$ cat config.mk
export PLATFORM = ihp-sg13g2
export DESIGN_NAME = uart_tx
export DESIGN_NICKNAME = d
export VERILOG_FILES = /design/src/rtl/uart_pkg.sv /design/src/rtl/uart_bit_timer.sv /design/src/rtl/uart_tx.sv
export SDC_FILE = /design/constraint.sdc
export NUM_CORES = 1
export LEC_CHECK = 0
export BUFFER_PORTS_ARGS = -buffer_cell sg13g2_buf_2
export CORE_UTILIZATION = 50
export DETAILED_ROUTE_END_ITERATION = 6
export PLACE_DENSITY = 0.71
export SYNTH_ARGS = -nofsm -noshare
export SYNTH_HDL_FRONTEND = slang
export SYNTH_SLANG_ARGS = --single-unit
$ cat constraint.sdc
create_clock -name tx_clk -period 1.3 [get_ports tx_clk]
set_input_delay 0.195 -clock tx_clk [delete_from_list [all_inputs] [get_ports tx_clk]]
set_output_delay 0.195 -clock tx_clk [all_outputs]
set_load 0.005 [all_outputs]
$ cat src/rtl/uart_pkg.sv
// Shared UART definitions: frame state encoding, default bit period, counter sizing.
// Used by the transmitter and by the receiver.
package uart_pkg;

    typedef enum logic [2:0] {
        IDLE       = 3'd0,
        START      = 3'd1,
        DATA_BURST = 3'd2,
        PARITY     = 3'd3,
        STOP       = 3'd4
    } uart_state_e;

    // 10 MHz / 521 gives 19200 baud.
    localparam int unsigned CLKS_PER_BIT_DEF = 521;

    function automatic int unsigned cnt_width(input int unsigned clks);
        return (clks > 1) ? $clog2(clks) : 1;
    endfunction

endpackage

$ cat src/rtl/uart_bit_timer.sv
// Bit-period counter: counts 0..CLKS_PER_BIT-1 and wraps; clr_i holds it at zero.
// bit_tick_o is a flop that is high exactly while the count sits on its last value. No backpressure.
module uart_bit_timer
    import uart_pkg::*;
#(
    parameter int unsigned CLKS_PER_BIT = CLKS_PER_BIT_DEF
) (
    input  logic                                 clk_i,
    input  logic                                 rst_i,
    input  logic                                 clr_i,
    output logic                                 bit_tick_o,
    output logic [cnt_width(CLKS_PER_BIT)-1:0]   cnt_o
);

    localparam int unsigned     CW   = cnt_width(CLKS_PER_BIT);
    localparam logic [CW-1:0]   LAST = CW'(CLKS_PER_BIT - 1);

    logic [CW-1:0] cnt_q;
    logic [CW-1:0] cnt_d;
    logic          tick_q;

    always_comb begin
        cnt_d = cnt_q + CW'(1);
        if (clr_i || (cnt_q == LAST)) begin
            cnt_d = '0;
        end
    end

    // The tick is registered from the next count so it lines up with cnt_q == LAST.
    always_ff @(posedge clk_i) begin
        if (rst_i) begin
            cnt_q  <= '0;
            tick_q <= 1'b0;
        end else begin
            cnt_q  <= cnt_d;
            tick_q <= !clr_i && (cnt_d == LAST);
        end
    end

    assign bit_tick_o = tick_q;
    assign cnt_o      = cnt_q;

endmodule

$ cat src/rtl/uart_tx.sv
// UART transmitter: start, 8 data bits LSB first, optional parity, one stop bit; start bit one edge after accept.
// Accepts a byte only in IDLE (tx_ready); upstream holds tx_valid until accepted, nothing is queued.
module uart_tx
    import uart_pkg::*;
#(
    parameter int unsigned CLKS_PER_BIT = CLKS_PER_BIT_DEF,
    parameter bit          PARITY_EN    = 1'b0,
    parameter bit          PARITY_ODD   = 1'b0
) (
    input  logic       tx_clk,
    input  logic       rst,
    input  logic       tx_valid,
    input  logic [7:0] tx_data,
    output logic       tx_ready,
    output logic       tx_out,
    output logic       tx_busy,
    output logic       tx_done
);

    localparam int unsigned   CW       = cnt_width(CLKS_PER_BIT);
    localparam logic [CW-1:0] PRE_LAST = CW'(CLKS_PER_BIT - 2);

    uart_state_e   state_q;
    logic [7:0]    data_q;
    logic [2:0]    bit_idx_q;
    logic          tx_out_q;
    logic          done_q;
    logic          bit_tick;
    logic [CW-1:0] bit_cnt;
    logic          parity_bit;

    uart_bit_timer #(
        .CLKS_PER_BIT (CLKS_PER_BIT)
    ) u_bit_timer (
        .clk_i      (tx_clk),
        .rst_i      (rst),
        .clr_i      (state_q == IDLE),
        .bit_tick_o (bit_tick),
        .cnt_o      (bit_cnt)
    );

    assign parity_bit = (^data_q) ^ PARITY_ODD;

    always_ff @(posedge tx_clk) begin
        if (rst) begin
            state_q   <= IDLE;
            data_q    <= '0;
            bit_idx_q <= '0;
            tx_out_q  <= 1'b1;
            done_q    <= 1'b0;
        end else begin
            // Raised one cycle early so the pulse covers the final stop-bit cycle.
            done_q <= (state_q == STOP) && (bit_cnt == PRE_LAST);
            case (state_q)
                IDLE: begin
                    tx_out_q <= 1'b1;
                    if (tx_valid) begin
                        data_q    <= tx_data;
                        bit_idx_q <= '0;
                        tx_out_q  <= 1'b0;
                        state_q   <= START;
                    end
                end
                START: begin
                    if (bit_tick) begin
                        tx_out_q  <= data_q[0];
                        bit_idx_q <= '0;
                        state_q   <= DATA_BURST;
                    end
                end
                DATA_BURST: begin
                    if (bit_tick) begin
                        if (bit_idx_q == 3'd7) begin
                            if (PARITY_EN) begin
                                tx_out_q <= parity_bit;
                                state_q  <= PARITY;
                            end else begin
                                tx_out_q <= 1'b1;
                                state_q  <= STOP;
                            end
                        end else begin
                            bit_idx_q <= bit_idx_q + 3'd1;
                            tx_out_q  <= data_q[bit_idx_q + 3'd1];
                        end
                    end
                end
                PARITY: begin
                    if (bit_tick) begin
                        tx_out_q <= 1'b1;
                        state_q  <= STOP;
                    end
                end
                STOP: begin
                    if (bit_tick) begin
                        tx_out_q <= 1'b1;
                        state_q  <= IDLE;
                    end
                end
                default: begin
                    tx_out_q <= 1'b1;
                    state_q  <= IDLE;
                end
            endcase
        end
    end

    assign tx_busy  = (state_q != IDLE);
    assign tx_ready = !tx_busy;
    assign tx_out   = tx_out_q;
    assign tx_done  = done_q;

endmodule

Word level (Yosys, flattened, before mapping)
Cells that the tools add are included.
- equal/unequal tests: 16
- $add $sub $neg: 2
- multiplexer cells: 20
- order comparisons: 1
- reduce and logical (&&, ||, !) cells: 13
- operator list (cell ; number):
    10-bit equality test, second input constant ; 3
    3-bit two-way mux ; 9
    3-bit one-hot mux with 5 select lines ; 1
    10-bit by 1-bit adder with 10-bit output, second input constant ; 1
    10-bit two-way mux ; 1
    2-bit by 1-bit != test with 1-bit output, second input constant ; 5
    3-bit one-hot mux with 3 select lines ; 1
    3-bit by 2-bit equality test with 1-bit output, second input constant ; 2
    3-bit equality test, second input constant ; 2
    1-bit two-way mux ; 6
    2-bit != test, second input constant ; 3
    6-bit AND reduction ; 1
    3-bit nonzero test ; 2
    5-bit AND reduction ; 1
    3-bit by 4-bit less-than comparator with 1-bit output, second input constant ; 1
    1-bit one-hot mux with 4 select lines ; 1
    3-bit by 1-bit adder with 3-bit output, second input constant ; 1
    1-bit binary-select mux with 3-bit select ; 1
    3-bit by 1-bit equality test with 1-bit output, second input constant ; 1
    3-bit zero test ; 1
    3-bit AND reduction ; 1
    1-bit logical AND ; 2
    1-bit zero test ; 2
    2-bit AND reduction ; 1
    other kinds (2) ; 2
- word-level logic and storage cells: 59
- input bits: 11
- output and inout port bits: 4
- flip-flop bits (word level): 27

Logic depth before layout (Yosys ltp)
Gate-level depths: netlist of run 1.
- word-level depth: 6
- gate-level depth with buffers: 5
- gate-level depth less buffers: 4

Hierarchy
A second synthesis of run 1 with hierarchy kept.
- cell total of the unflattened synthesis: 159
- area, all modules: 2625.3 µm²
- by module, submodules not included (module ; cells each ; times used ; area an instance (µm²) ; sequential area each (µm²)):
    uart_tx ; 105 ; 1 ; 1641.9 ; 783.8
    uart_bit_timer ; 54 ; 1 ; 983.4 ; 538.9

Worst setup path before layout of run 1
OpenSTA, ideal clock, no wires.
- path kind: reg-to-reg
- start point: register u_bit_timer.cnt_q[0] (netlist: u_bit_timer.cnt_o[0])
- end point: register u_bit_timer.cnt_q[9] (netlist: u_bit_timer.cnt_o[9])
- clock period less this slack: 0.939 ns
- setup time: 0.116 ns
- data arrival time: 0.822 ns
- slack: 0.361 ns
- required time: 1.184 ns
- cell stages (with the launch flop): 5
- buffers on the path: 0
- cell sequence: dfrbpq_1 nand3_1 nor4_2 xnor2_1 and2_1
- longest elaborated chain between the ends: 3
- elaborated cells on any way between the ends: 4
- those cells by class: add/sub: 1; eq/ne: 1; mux: 1; reduce/logical: 1
- ends and longest elaborated chain (what ; line ; RTL):
    from (decl) ; uart_bit_timer.sv:18 ; logic [CW-1:0] cnt_q;
    from (signal assigned) ; uart_bit_timer.sv:35 ; cnt_q <= cnt_d;
    branches (longest 2 deep; another with 10-bit by 1-bit adder with 10-bit output) ; n/a ;
    10-bit two-way mux (*) ; uart_bit_timer.sv:24 ; if (clr_i || (cnt_q == LAST)) begin
Every way passes the cells marked *.
A chain may end at the register's enable or synchronous reset.

Worst setup path after layout of run 1
- start point: register u_bit_timer.cnt_q[4] (netlist: u_bit_timer.cnt_o[4])
- end point: register u_bit_timer.cnt_q[5] (netlist: u_bit_timer.cnt_o[5])
Same word-level chain as after synthesis.

==> results of run 1 <==
-- Yosys cell counts --
cell type / number / area (µm²)
nand4_1: 2 / 21.8
nor3_2: 1 / 16.3
nand2_2: 1 / 10.9
nand2b_1: 5 / 45.4
or2_2: 1 / 10.9
a21oi_1: 14 / 127
tiehi: 1 / 7.26
nor4_1: 3 / 32.7
mux2_1: 1 / 18.1
xnor2_1: 7 / 102
or4_1: 2 / 29.0
inv_1: 8 / 43.5
and2_1: 11 / 99.8
a221oi_1: 4 / 58.1
nor2_1: 5 / 36.3
or4_2: 1 / 16.3
nor4_2: 2 / 43.5
nor3_1: 7 / 63.5
nor2b_1: 7 / 63.5
o21ai_1: 5 / 45.4
buf_1: 2 / 14.5
nand3_1: 4 / 36.3
a21o_1: 2 / 25.4
a22oi_1: 3 / 32.5
nand2_1: 21 / 152
nand3b_1: 4 / 50.8
buf_2: 6 / 54.4
dfrbpq_1: 27 / 1320
xor2_1: 2 / 29.0
or2_1: 5 / 45.4
and3_1: 1 / 12.7
-- per-layer routing --
| metal | vias up | share of wire (%) | track usage [%] |
|---|---|---|---|
| Metal2 | 511 | 52 | 12.4 |
| Metal5 | - | 0 | 0 |
| Metal1 | 655 | - | - |
| Metal4 | 0 | 0.92 | 0 |
| Metal3 | 6 | 47 | 8.51 |
-- through the flow --
stage,setup WS [ns],util (%),std cells
after global routing,0.104,62.0,212
after floorplan,0.361,-,191
final,0.226,62.0,212
after global placement,0.215,60.4,206
after CTS,0.220,62.0,212
after detailed placement,0.237,60.4,206
-- sequential cells by signal, summed over array words and instances, names as in the netlist --
register / flops
state_q: 3
bit_idx_q: 3
tx_out: 1
u_bit_timer.cnt_o: 10
data_q: 8
u_bit_timer.bit_tick_o: 1
tx_done: 1
-- path summary, 6_finish.rpt --
check / from / to / slack [ns] / depth (start not counted)
setup reg to reg: u_bit_timer.cnt_o[4] / u_bit_timer.cnt_o[5] / 0.23 / 5
setup / recovery: u_bit_timer.cnt_o[4] / u_bit_timer.cnt_o[5] / 0.23 / 5
hold / removal: tx_data[6] / data_q[6] / 0.16 / 3
hold reg to reg: data_q[7] / data_q[7] / 0.30 / 2
-- layout make-up --
type	count	area, µm²
clock buffers	5	72.6
clock inverters	1	5.44
fillers	277	1870
inverters	8	43.5
multi-input cells	121	1220
flip-flops and latches	27	1320
tie cells	27	196
repair buffers	23	192
-- cell families (layout without fill, tap and decap cells) --
family,after synthesis,in the layout
simple gates,83,83
compound gates,28,28
flops,27,27
buf+inv,16,37
xor+xnor,9,9
other cells,1,27
mux,1,1
-- power by group through the flow --
| stage | Sequential [mW] | Combinational [mW] | Clock [mW] |
|---|---|---|---|
| 2_1_floorplan | 1.17 | 0.0623 | 0 |
| 3_3_place_gp | 1.17 | 0.0892 | 0 |
| 3_5_place_dp | 1.17 | 0.0906 | 0 |
| 4_1_cts | 1.16 | 0.0908 | 0.331 |
| 5_1_grt | 1.16 | 0.103 | 0.361 |
| 6_report | 1.16 | 0.0917 | 0.318 |
-- critical path, cell delays in order (launching register included) --
cell	delay [ns]
dfrbpq_1	0.21
or2_1	0.12
nor4_1	0.20
a221oi_1	0.15
buf_1	0.17
nor2b_1	0.10
==> reports/qor.yml, run 1 <==
run_status: "completed"
tns_ns: 0
whs_ns: 0.163
area_delta_synth_final_pct: 14.6
finalPower_mw: 1.57
combPwrFrac_pct: 5.9
relSlewSlack_pct: 89.7
max_slew.worst_pin.slew_ns: 0.257
power.density_nw_per_um2: 512
htreeDepth: 2
ios: 15
cts_hold_buf: 0
most-common-layout-cells: "dfrbpq_1 (27), tiehi (27), nand2_1 (21), a21oi_1 (14), buf_2 (14)"
layout.nets: 224
ir_worst_vdd_uv: 3820
p_int_mw: 1.33
fin_crit_sh_pct: 82.6
viasPerCell: 5.53
synthCells: 165
drtAntennaViolNets: 0
drc: 0
overflow: 0
metal2_length_mm: 2.08
grt_antenna_before_repair: 0
num_rows: 18
cts_buffers: 5
synth-xor-area-share_pct: 4.90
cts_tree: "done"
avgSynthCellArea_um2: 16.2
arrival_ns: 1.16
grt_pass1_vias: 1266
path_class: "flip-flop to flip-flop"
fmax_mhz: 931
final_area_um2: 3060
grt_pass1_wl_mm: 6.82
cp_max_fo: 8
rsz0062_at_grt: "no"
grt_max_degree: 9
die_w_um: 108
netlist_area_um2: 2670
portBuffers: 14
die_area_um2: 11700
fp.dieH_um: 108
wl_per_cell_um: 18.9
synth_comb_area_leader: "simple AND/OR/NAND/NOR gates"
insertion_delay_ns: 0.20
seqPwrFrac_pct: 73.9
initial_utilization_pct: 54.1
nWellTaps: 0
setup_viol: 0
cts.clk_slew.worst_paths_ns: 0.05
worstPathRequired_ns: 1.38
p_sw_uw: 235
ys_warn_count: 1
synthMuxAreaShare_pct: 0.680
slew_viol_final: 0
finalHoldViolations: 0
clk_path_buf_depth: 2
grt_usage_pct: 5.11
post_cts_resized: 0
dpl.hpwl_mm: 3.20
route.metal3.wl_mm: 1.89
cts.sinks: 27
dr_total_vias: 1172
dr.pass1.iters: 4
cp-end-kind: "flip-flop"
start_kind: "flip-flop"
wl_metal4_um: 37
cts_root_buf: "buf_4"
yosys.area_share.simple_pct: 29.5
diodes: 0
coreArea_um2: 4930
ys_seq_area_share_pct: 49.6
drt_iter0_drc: 86
drive_gt1_share_pct: 11.8
ys_ff_latch: 27
drv_fanout: 0
gp_congestion: 0.475
fin_worst_skew_ns: 0.00689
max-cap-violations: 0
min_period_ns: 1.07
synth_cell_types: 31
synth_compound_area_share_pct: 10.8
wl_mm: 4.00
swShare_pct: 15.0
post-cts-setup-buffer-count: 0
placed_area_um2: 2980
min-delay-path-class: "primary input to flip-flop"
power_leakage_nw: 125
clockPowerShare_pct: 20.3
Power figures use the tool's default switching activity.
==> run 2, diff against run 1 <==
Clock period 1.3 ns to 1 ns, I/O delays scaled along.
==> run 2 against run 1 <==
Hold slack worse by 0.066 ns. Sequential cell count did not move. Core utilization is 3.2 points higher. Sequential power rose by 30%. Critical path type unchanged.
==> reports/qor.yml, run 2 (synthesis gave the netlist of run 1 again) <==
finalHoldViolations: 0  # unchanged
max-cap-violations: 0  # unchanged
layout_setup_ws_ns: 0.0278  # -0.198 ns
seqCellArea_um2: 1340  # +1.4%
pre_cts_slack_ns: -0.0174  # -0.255 ns
fin_worst_skew_ns: 0.00520  # -0.00168 ns
die_area_um2: 11700  # unchanged
relSlewSlack_pct: 90.9  # +1.1 points
setup_viol: 0  # unchanged
grt_pass1_vias: 1241  # -2.0%
start_kind: "flip-flop"
run_status: "completed"
power.density_nw_per_um2: 639  # +25%
layout.nets: 238  # +6.3%
drtAntennaViolNets: 0  # unchanged
cts.clk_slew.worst_paths_ns: 0.05  # about the same
path_class: "flip-flop to flip-flop"
combPwrFrac_pct: 6.4  # +0.5 points
cp_max_fo: 6  # -2
drt_iter0_drc: 102  # +19%
coreArea_um2: 4930  # unchanged
drv_fanout: 0  # unchanged
ir_worst_vdd_uv: 5290  # +38%
fin_crit_sh_pct: 97.2  # +15 points
clk_path_buf_depth: 2  # unchanged
dr_total_vias: 1256  # +7.2%
cts_root_buf: "buf_4"
fmax_mhz: 1030  # +11%
fp.dieH_um: 108  # unchanged
cp_cell_sequence: "nand3_1, buf_4, nor4_2, xnor2_1, and2_1"
initial_utilization_pct: 54.1  # unchanged
viasPerCell: 5.56  # +0.53%
gp_congestion: 0.472  # -0.55%
finalPower_mw: 2.05  # +31%
most-common-layout-cells: "tiehi (27), nand2_1 (21), buf_1 (20), dfrbpq_1 (17), buf_2 (16)"
crit_slowest_cell: "dfrbpq_2"
die_w_um: 108  # unchanged
dr.pass1.iters: 4  # unchanged
wl_per_cell_um: 19.6  # +3.7%
cts_tree: "done"
ios: 15  # unchanged
final_area_um2: 3220  # +5.2%
min-delay-path-class: "primary input to flip-flop"
portBuffers: 14  # unchanged
worstPathRequired_ns: 1.08  # -0.30 ns
placed_area_um2: 3050  # +2.5%
fillers: 259  # -6.5%
insertion_delay_ns: 0.20  # about the same
cts_buffers: 5  # unchanged
num_rows: 18  # unchanged
crit_path_max_incr_delay_ns: 0.21  # about the same
final_common_cell: "tiehi"
p_int_mw: 1.74  # +31%
arrival_ns: 1.05  # -0.11 ns
nWellTaps: 0  # unchanged
slew_viol_final: 0  # unchanged
dpl.hpwl_mm: 3.31  # +3.7%
cts.sinks: 27  # unchanged
diodes: 0  # unchanged
cp-end-kind: "flip-flop"
seqPwrFrac_pct: 73.4  # -0.5 points
rsz0062_at_grt: "yes"
p_sw_uw: 313  # +33%
largest_reg_flops: 10  # unchanged
multi_input_area_um2: 1250  # +2.4%
drive_gt1_share_pct: 18.6  # +6.8 points
grt_pass1_wl_mm: 7.02  # +3.0%
grt_antenna_before_repair: 0  # unchanged
cp_top_family: "simple AND/OR/NAND/NOR gates"
wl_mm: 4.43  # +11%
whs_ns: 0.0969  # -0.0661 ns
htreeDepth: 2  # unchanged
power_leakage_nw: 121  # -3.3%
grt_max_degree: 9  # unchanged
area_delta_synth_final_pct: 20.6
grt_usage_pct: 5.25  # +0.14 points
max_slew.worst_pin.slew_ns: 0.229  # -0.0281 ns
path_buf_inv: 1  # unchanged
clockPowerShare_pct: 20.2  # about the same
drc: 0  # unchanged
overflow: 0  # unchanged
min_period_ns: 0.972  # -0.102 ns
cts_hold_buf: 0  # unchanged
swShare_pct: 15.3  # +0.23 points
run 2: worst reg2reg max path, delay by kind of cell, from the launching register on:
kind | cells | stage delay (ns)
flops | 1 | 0.21
simple gates | 3 | 0.39
xor+xnor | 1 | 0.14
buf+inv | 1 | 0.12
run 2: layout make-up:
type | count | area share (%)
clock inverter | 1 | 0.169
inverter | 8 | 1.35
timing repair buffer | 37 | 9.48
clock buffer | 5 | 2.26
multi-input combinational | 121 | 39.0
tie | 27 | 6.09
sequential | 27 | 41.7
run 2: final timing paths:
| path | from | endpoint | slack (ns) | cells past startpoint |
|---|---|---|---|---|
| worst max-delay path | u_bit_timer.cnt_o[2] | u_bit_timer.cnt_o[9] | 0.03 | 5 |
| worst min-delay path | rst | state_q[0] | 0.1 | 2 |
| worst min register to register | data_q[7] | data_q[7] | 0.30 | 2 |
| worst max register to register | u_bit_timer.cnt_o[2] | u_bit_timer.cnt_o[9] | 0.03 | 5 |
run 2: per-stage QoR:
step,std cells,util [%],setup TNS [ns]
floorplan,191,-,0
global placement,216,61.9,0
detailed placement,216,61.9,-0.0326
CTS,223,64.1,0
global route,226,65.2,-0.125
finish,226,65.2,0
run 2: routing by layer:
| layer | wire length [µm] | up-vias | global-route usage [%] |
|---|---|---|---|
| Metal4 | 107 | 2 | 0 |
| Metal2 | 2470 | 544 | 13.5 |
| Metal1 | - | 684 | - |
| Metal5 | 7 | - | 0 |
| Metal3 | 1840 | 26 | 8.21 |
run 2: power groups by stage:
stage / clock network, mW / logic (mW) / registers, mW
2_1_floorplan: 0 / 0.0810 / 1.52
3_3_place_gp: 0 / 0.119 / 1.52
3_5_place_dp: 0 / 0.123 / 1.52
4_1_cts: 0.428 / 0.124 / 1.50
5_1_grt: 0.470 / 0.145 / 1.51
6_report: 0.415 / 0.130 / 1.51
run 2: timing repair:
item                                    4_1_cts  5_1_grt
pin swaps                                     2       10
resized for setup                             2       13
endpoints found under the hold margin         0        0
endpoints found under the setup margin       10       15
cloned                                        0        0
setup buffers                                 1        4
